--- src/rtl/kernel_launch_ctrl.sv ---
// Kernel launch controller: streams MEM_BYTES input bytes into kernel memory over a
// single-channel slave write port, pulses start, times the kernel run and reports.
`timescale 1ns/1ps
module kernel_launch_ctrl #(
    parameter int BASE_ADDR = 0,
    parameter int MEM_BYTES = 64,
    parameter int TIMEOUT   = 200000000
) (
    input  logic         clock,
    input  logic         reset,
    input  logic         in_valid,
    input  logic [7:0]   in_data,
    output logic         in_ready,
    output logic         start_port,
    input  logic         done_port,
    output logic [1:0]   S_oe_ram,
    output logic [1:0]   S_we_ram,
    output logic [15:0]  S_addr_ram,
    output logic [127:0] S_Wdata_ram,
    output logic [13:0]  S_data_ram_size,
    input  logic [1:0]   Sout_DataRdy,
    output logic         res_valid,
    output logic         res_timeout,
    output logic [31:0]  res_cycles,
    output logic         busy
);
    localparam int               IDX_W     = (MEM_BYTES < 1) ? 1 : $clog2(MEM_BYTES + 1);
    localparam logic [IDX_W-1:0] LAST_IDX  = IDX_W'(MEM_BYTES - 1);
    localparam logic [7:0]       BASE8     = 8'(BASE_ADDR);
    localparam logic [31:0]      TIMEOUT32 = 32'(TIMEOUT);

    typedef enum logic [2:0] {
        S_IDLE, S_LOAD, S_WRITE, S_START, S_RUN, S_REPORT
    } state_t;

    state_t           r_state;
    logic [IDX_W-1:0] r_index;
    logic [31:0]      r_counter;
    logic             r_in_ready;
    logic             r_we;
    logic [7:0]       r_addr;
    logic [7:0]       r_wdata;
    logic             r_start;
    logic             r_res_valid;
    logic             r_res_timeout;
    logic [31:0]      r_res_cycles;
    logic             r_busy;
    logic             w_unused_rdy;

    // Only channel 0 of the slave port is used.
    assign w_unused_rdy = Sout_DataRdy[1];

    always_ff @(posedge clock or negedge reset) begin
        if (!reset) begin
            r_state       <= S_IDLE;
            r_index       <= '0;
            r_counter     <= '0;
            r_in_ready    <= 1'b0;
            r_we          <= 1'b0;
            r_addr        <= '0;
            r_wdata       <= '0;
            r_start       <= 1'b0;
            r_res_valid   <= 1'b0;
            r_res_timeout <= 1'b0;
            r_res_cycles  <= '0;
            r_busy        <= 1'b0;
        end else begin
            // NOTE: pulses default low here with <= so any branch can raise them for one cycle.
            r_start     <= 1'b0;
            r_res_valid <= 1'b0;
            case (r_state)
                S_IDLE: begin
                    r_busy <= 1'b1;
                    if (MEM_BYTES == 0) begin
                        r_state <= S_START;
                        r_start <= 1'b1;
                    end else begin
                        r_state    <= S_LOAD;
                        r_in_ready <= 1'b1;
                    end
                end
                S_LOAD: begin
                    if (in_valid && r_in_ready) begin
                        r_in_ready <= 1'b0;
                        r_we       <= 1'b1;
                        r_addr     <= BASE8 + 8'(r_index);
                        r_wdata    <= in_data;
                        r_state    <= S_WRITE;
                    end
                end
                S_WRITE: begin
                    // Address/data stay frozen until the slave acknowledges.
                    if (Sout_DataRdy[0]) begin
                        r_we    <= 1'b0;
                        r_addr  <= '0;
                        r_wdata <= '0;
                        r_index <= r_index + IDX_W'(1);
                        if (r_index == LAST_IDX) begin
                            r_state <= S_START;
                            r_start <= 1'b1;
                        end else begin
                            r_state    <= S_LOAD;
                            r_in_ready <= 1'b1;
                        end
                    end
                end
                S_START: begin
                    r_counter <= 32'd1;
                    r_state   <= S_RUN;
                end
                S_RUN: begin
                    if (done_port) begin
                        r_res_cycles  <= r_counter;
                        r_res_timeout <= 1'b0;
                        r_res_valid   <= 1'b1;
                        r_state       <= S_REPORT;
                    end else if (r_counter >= TIMEOUT32) begin
                        r_res_cycles  <= TIMEOUT32;
                        r_res_timeout <= 1'b1;
                        r_res_valid   <= 1'b1;
                        r_state       <= S_REPORT;
                    end else begin
                        r_counter <= r_counter + 32'd1;
                    end
                end
                S_REPORT: begin
                    r_busy    <= 1'b0;
                    r_index   <= '0;
                    r_counter <= '0;
                    r_state   <= S_IDLE;
                end
                default: r_state <= S_IDLE;
            endcase
        end
    end

    assign in_ready        = r_in_ready;
    assign start_port      = r_start;
    assign S_oe_ram        = 2'b00;
    assign S_we_ram        = {1'b0, r_we};
    assign S_addr_ram      = {8'h00, r_addr};
    assign S_Wdata_ram     = {120'd0, r_wdata};
    assign S_data_ram_size = {7'd0, 3'd0, r_we, 3'd0};
    assign res_valid       = r_res_valid;
    assign res_timeout     = r_res_timeout;
    assign res_cycles      = r_res_cycles;
    assign busy            = r_busy;

endmodule

--- config.mk ---
export PLATFORM = asap7
export DESIGN_NAME = kernel_launch_ctrl
export DESIGN_NICKNAME = d
export VERILOG_FILES = /design/src/rtl/kernel_launch_ctrl.sv
export SDC_FILE = /design/constraint.sdc
export NUM_CORES = 1
export LEC_CHECK = 0
export ABC_AREA = 1
export BUFFER_PORTS_ARGS = -buffer_cell BUFx3_ASAP7_75t_R
export CORE_MARGIN = 1
export CORE_UTILIZATION = 58
export CORNER = BC
export DETAILED_ROUTE_END_ITERATION = 10
export HOLD_SLACK_MARGIN = 8.0
export PLACE_DENSITY = 0.88
export SLEW_MARGIN = 20
export SYNTH_ARGS = -nofsm -noshare
export SYNTH_HDL_FRONTEND = slang
export SYNTH_SLANG_ARGS = --single-unit
--- constraint.sdc ---
# times in ps, capacitances in fF
create_clock -name clock -period 420 [get_ports clock]
set_input_delay 42 -clock clock [delete_from_list [all_inputs] [get_ports clock]]
set_output_delay 42 -clock clock [all_outputs]
set_load 2 [all_outputs]
==> results.md, run 1 <==
* Worst path top cell family by delay: simple AND/OR/NAND/NOR gates
* Share of cells above drive strength 1 at 0.173
* Area contributors post-synth: DFFASRHQNx1 38%, BUFx2 12%, OAI21x1 9.4%
* Yosys warns at 1
* Via density at 5.97
* Worst path slowest cell: DFFASRHQNx1
* Placer Congestion at 0.557
* Max FO, Critical Path at 35
* Relative slew slack at 0.448
* I/O pin count at 213
* Area Overhead vs Synth at 8.49%
* Bufs and invs on worst path at 3
* Register-to-Register Setup Slack at 103 ps
* Hold Path Origin: Sout_DataRdy[0]
* Crit path cell chain: INVx2, AND3x1, INVx3, AOI21x1, BUFx3, NOR2x2, OAI21x1
* Post-Syn Area per Cell at 0.122 µm²
* Crit-path max cell delay at 56 ps
* RSZ-0062 raised after global routing: false
* CP startpoint kind: flop
* Synthesized cell area at 94.0 µm²
* Final clock skew at 4.14 ps
* Total GRT Usage at 0.0944
* Starting Density at 0.596
* Pin count of the biggest net entering global routing at 51
* Root buffer cell: BUFx4
* Max-slew violations at 0
* GRT Residual Overflow at 0
* Post-CTS setup buffers at 0
* H-tree depth at 3
* Cell Pwr Density at 12,900 mW/mm²
* Clock sink total at 95
* Core area at 158 µm²
* Worst Hold Endpoint: r_state[1]
* Vias at 6,041
* Synth Register Bits at 95
* Setup TNS at 0 ps
* WL final at 1650 µm
* Mapped Cells at 770
* Die Y at 14.7 µm
* DP HPWL at 1250 µm
* Post-place setup slack at 113 ps
* Hold path depth at 4
* Pre-antenna DRT Iters at 2
* Diodes inserted at 0
* Post-synth top area share at 0.383
* VDD IR max at 4.22 mV
* Min Tclk post-route at 317 ps
* Setup-failing EPs final at 0
* Bufs on Longest Clock Path at 2
* Final worst-path cycle share at 0.755
* WP data arrival at 352 ps
* MaxCap Viol Count at 0
* Max Clock Freq at 3150 MHz
* Distinct cell type count of the synthesized netlist at 30
* Fill count at 889
* DIE WIDTH at 14.7 µm
* Kind of critical path: flop to flop
* FF-to-FF End: r_counter[14]
* Largest area contributor in the netlist: DFFASRHQNx1
* Outcome: finished, final reports clean
* Cell depth of the worst flop-to-flop path at 7
* Initial DRC count at 121
* Hold Vio Cnt, Final at 0
* Min setup slack post-route at 103 ps
* CTS Buf Count at 9
* FF-to-FF Start: r_state[2]
* Final #Nets at 929
* Worst-path clk slew at 22 ps
* Leak at 45.5 nW
* DIE AREA at 217 µm²
* TritonCTS clock tree: done
* Wirelength per Cell at 1.63 µm
* Crit. End Element: flop
* Vias in the first global route at 5,816
* Required time worst endpoint at 455 ps
* # port buffers at 66
* First-pass GRT wire length at 2650 µm
* HP Class: primary input to flop
* DRC at 0
* ANT nets after route at 0
* Sequential area share after synthesis at 0.383
* Least-Margin Pin Slew at 177 ps
* Row count at 46
* Clock Latency Late Sink at 50 ps
worst register-to-register path, stage delays in order (launching register included):
cell,delay (ps)
DFFASRHQNx1,56
INVx2,14
AND3x1,55
INVx3,31
AOI21x1,22
BUFx3,54
NOR2x2,50
OAI21x1,21
report_power, final:
part | internal, W | switching, W
sequential | 0.000401 | 0.0000426
clock | 0.000102 | 0.000118
combinational | 0.000258 | 0.000396
total | 0.000761 | 0.000557
placed cells by master, fill, tap and decap left out, drive strengths merged:
master	netlist	final
AO21	33	33
XNOR2	3	3
NOR3	5	5
OA21	20	20
OA211	2	2
TIELO	1	145
INV	113	115
AND2	12	12
OR2	1	1
CKINVDC	0	1
AOI21	19	19
AND3	13	13
DFFASRHQN	95	95
AOI211	2	2
OR4	2	2
TIEHI	1	95
OR3	2	2
XOR2	10	10
NAND3	5	5
OAI21	76	76
NOR2	74	74
BUF	187	96
NAND2	94	94
per-layer routing:
| layer | up-vias | wire length (µm) | track usage | share of wire |
|---|---|---|---|---|
| M3 | 456 | 791 | 0.189 | 0.48 |
| M2 | 3198 | 543 | 0.200 | 0.33 |
| M1 | 2246 | - | - | - |
| M4 | 141 | 216 | 0.0411 | 0.13 |
| M7 | - | 0 | 0 | 0 |
| M6 | 0 | 0 | 0 | 0 |
| M5 | 0 | 99 | 0.0336 | 0.060 |
what timing repair did:
action,in CTS,in global routing
setup endpoints to repair,0,0
resized for setup,0,0
hold buffers,11,1
endpoints found under the hold margin,32,1
flip-flops by register name (all words and copies together) (netlist names):
signal	cells
res_valid	1
in_ready	1
r_index	7
r_state	3
busy	1
r_we	1
res_cycles	32
r_counter	32
start_port	1
r_addr	7
res_timeout	1
r_wdata	8
area by class of cell:
cell class              instances  area (µm²)  area share
well taps                      92        2.68      0.0263
flip-flops and latches         95        36.0       0.353
clock inverters                 3       0.467     0.00458
clock buffers                  13        1.63      0.0160
multi-input cells             373        38.0       0.373
repair buffers                 83        7.55      0.0741
tie cells                     240        10.5       0.103
inverters                     113        5.04      0.0495
synthesized netlist by cell type:
cell / count
BUFx2: 161
INVx1: 108
DFFASRHQNx1: 95
NAND2x1: 92
OAI21x1: 76
NOR2x1: 69
AO21x1: 33
OA21x2: 20
AOI21x1: 19
AND3x1: 13
BUFx3: 13
AND2x2: 12
XOR2x2: 10
BUFx6f: 8
NAND3x1: 5
NOR2x2: 5
NOR3x1: 5
BUFx4f: 4
INVx2: 3
XNOR2x2: 3
AOI211x1: 2
INVx3: 2
NAND2x2: 2
OA211x2: 2
OR3x1: 2
OR4x1: 2
BUFx12f: 1
OR2x2: 1
TIEHIx1: 1
TIELOx1: 1
metrics by stage:
stage,utilization,cells,power (W),area (µm²),hold WS [ps]
finish,0.647,1012,0.00132,102,13.7
detailed placement,0.628,984,0.00111,99.0,40.4
global route,0.647,1012,0.00137,102,11.3
CTS,0.646,1011,0.00132,102,8.83
global placement,0.624,982,0.00109,98.3,39.8
floorplan,-,1008,0.000993,104,25.1
cells by family after synthesis:
logic type,share of synthesized area
AOI/OAI and AO/OA,0.177
xor gates and xnor gates,0.0222
buffers and inverters,0.211
DFF,0.383
other,0.000931
and+or+nand+nor,0.206
worst max-delay path by stage:
stage | startpoint | end | slack (ps) | cells after the start
finish | r_state[2] | r_counter[14] | 103 | 7
detailed placement | r_state[2] | r_counter[12] | 113 | 7
global route | r_state[2] | r_counter[17] | 94 | 7
floorplan | r_counter[0] | r_counter[23] | 203 | 8
CTS | r_state[2] | r_counter[12] | 107 | 7
global placement | r_state[2] | r_counter[14] | 117 | 7
Note: power is estimated with default switching activity, not from simulation.
==> run 2, diff against run 1 <==
CORE_UTILIZATION = 49   (was 58)
PLACE_DENSITY = 0.79   (was 0.88)
clock period = 287 ps   (was 420 ps; I/O delays follow)
==> run 2 against run 1 <==
Net effect: clock skew is 0.085 ps lower; flip-flop and latch count stayed put; register-to-register slack worse by 63 ps; final area is 1.1% higher; routed wire length is 0.48% higher; sequential share of layout area is 0.39 points lower; worst setup slack worse by 63 ps; highest routed layer unchanged.
==> results.md, run 2 (synthesis results as in run 1) <==
* RSZ-0062 raised after global routing: false
* Fill count at 1,066
* Most frequent cells in the layout: 145 x TIELOx1, 108 x INVx1, 95 x DFFASRHQNx1, 95 x TIEHIx1, 92 x NAND2x1
* Bufs on Longest Clock Path at 2
* Diodes inserted at 0
* Cell depth of the worst flop-to-flop path at 10
* Final #Nets at 944
* Root buffer cell: BUFx4
* Via density at 5.79
* Max Clock Freq at 4050 MHz
* Register-to-Register Setup Slack at 40 ps
* VDD IR max at 4.82 mV
* Placer Congestion at 0.533
* WP data arrival at 282 ps
* Vias at 5,990
* # port buffers at 66
* H-tree depth at 3
* Pre-antenna DRT Iters at 4
* Worst-path clk slew at 22 ps
* DRC at 0
* TritonCTS clock tree: done
* Wirelength per Cell at 1.60 µm
* Leak at 46.6 nW
* MaxCap Viol Count at 0
* WL final at 1660 µm
* Min Tclk post-route at 247 ps
* DIE AREA at 251 µm²
* Initial DRC count at 106
* Clock Latency Late Sink at 50 ps
* Final worst-path cycle share at 0.860
* Worst path slowest cell: DFFASRHQNx1
* Crit. End Element: flop
* Total GRT Usage at 0.0823
* Power, Total at 0.00197 W
* Post-CTS Resized at 0
* Hold Vio Cnt, Final at 0
* Least-Margin Pin Slew at 126 ps
* Cell Pwr Density at 19,100 mW/mm²
* Setup-failing EPs final at 0
* Clock sink total at 95
* Crit-path max cell delay at 62 ps
* Crit path cell chain: INVx1, NAND2x1, NOR2x1, NAND2x1, NOR2x1, NAND2x1, AOI21x1, BUFx6f, NOR2x1, AOI21x1
* Required time worst endpoint at 323 ps
* Vias in the first global route at 5,803
* DP HPWL at 1250 µm
* ANT nets after route at 0
* Final non-filler cell total at 1,035
* DIE WIDTH at 15.8 µm
* Placed cells at 999
* GRT Residual Overflow at 0
* Max FO, Critical Path at 26
* Post-CTS setup buffers at 0
* First-pass GRT wire length at 2690 µm
* Final clock skew at 4.06 ps
* Pin count of the biggest net entering global routing at 56
* Setup TNS at 0 ps
* Starting Density at 0.505
* CP startpoint kind: flop
* I/O pin count at 213
* Max-slew violations at 0
* Kind of critical path: flop to flop
* Cts hold-fix bufs at 20
* HP Class: primary input to asynchronous set/reset pin
* CTS Buf Count at 9
* Relative slew slack at 0.607
* Area Overhead vs Synth at 9.71%
* FF-to-FF End: res_cycles[17]
* Core area at 186 µm²
* FF-to-FF Start: r_counter[27]
* Most common cell after layout, fill and taps aside: TIELOx1
* Outcome: finished, final reports clean
* Row count at 50
* Share of cells above drive strength 1 at 0.186
* Die Y at 15.8 µm
==> run 2: changes by cell type in the layout (fill, tap and decap cells not counted), sizes merged <==
cell and delta:
BUF +16, CKINVDC -1
==> run 2: through the flow <==
step / setup WS (ps) / area, µm² / utilization / hold slack [ps]
2_1_floorplan: 69.9 / 104 / - / 11.8
3_3_place_gp: 49.9 / 99.5 / 0.535 / 39.8
3_5_place_dp: 47.5 / 99.5 / 0.535 / 40.0
4_1_cts: 44.6 / 103 / 0.555 / 9.93
5_1_grt: 30.6 / 103 / 0.555 / 9.80
6_report: 40.3 / 103 / 0.555 / 8.86
==> run 2: final cells by class <==
type	instances	area, µm²	area share
sequential	95	36.0	0.349
timing repair buffer	98	8.46	0.0820
inverter	113	5.04	0.0489
clock inverter	2	0.204	0.00198
clock buffer	14	1.91	0.0185
tap	100	2.92	0.0283
multi-input combinational	373	38.0	0.369
tie	240	10.5	0.102
==> run 2: worst max-delay path by stage <==
stage | start | end | slack, ps | depth (start not counted)
floorplan | r_counter[0] | r_counter[23] | 70 | 8
finish | r_counter[27] | res_cycles[17] | 40 | 10
global route | r_counter[20] | r_counter[10] | 31 | 9
CTS | r_counter[20] | r_counter[10] | 45 | 9
global placement | r_counter[1] | r_counter[23] | 50 | 8
detailed placement | r_counter[20] | r_counter[10] | 47 | 9
==> run 2: where the power goes <==
part / total (W) / internal (W) / leakage, nW / switching [W]
logic: 0.000974 / 0.000391 / 34.7 / 0.000583
registers: 0.000648 / 0.000587 / 10.2 / 0.0000609
clock network: 0.000346 / 0.000174 / 1.76 / 0.000172
total: 0.00197 / 0.00115 / 46.6 / 0.000816
==> run 2: critical path, delay by kind of cell (launching register included) <==
| family | cells | cell delay [ps] |
|---|---|---|
| simple gates | 6 | 68 |
| flops | 1 | 62 |
| buf+inv | 2 | 52 |
| compound gates | 2 | 37 |
==> run 2: per-layer routing <==
layer | up-vias | wire, µm | part of all wire | GRT usage
M3 | 402 | 777 | 0.47 | 0.160
M7 | - | 0 | 0 | 0
M2 | 3180 | 574 | 0.35 | 0.177
M6 | 0 | 0 | 0 | 0
M4 | 132 | 193 | 0.12 | 0.0316
M5 | 0 | 113 | 0.068 | 0.0367
M1 | 2276 | - | - | -
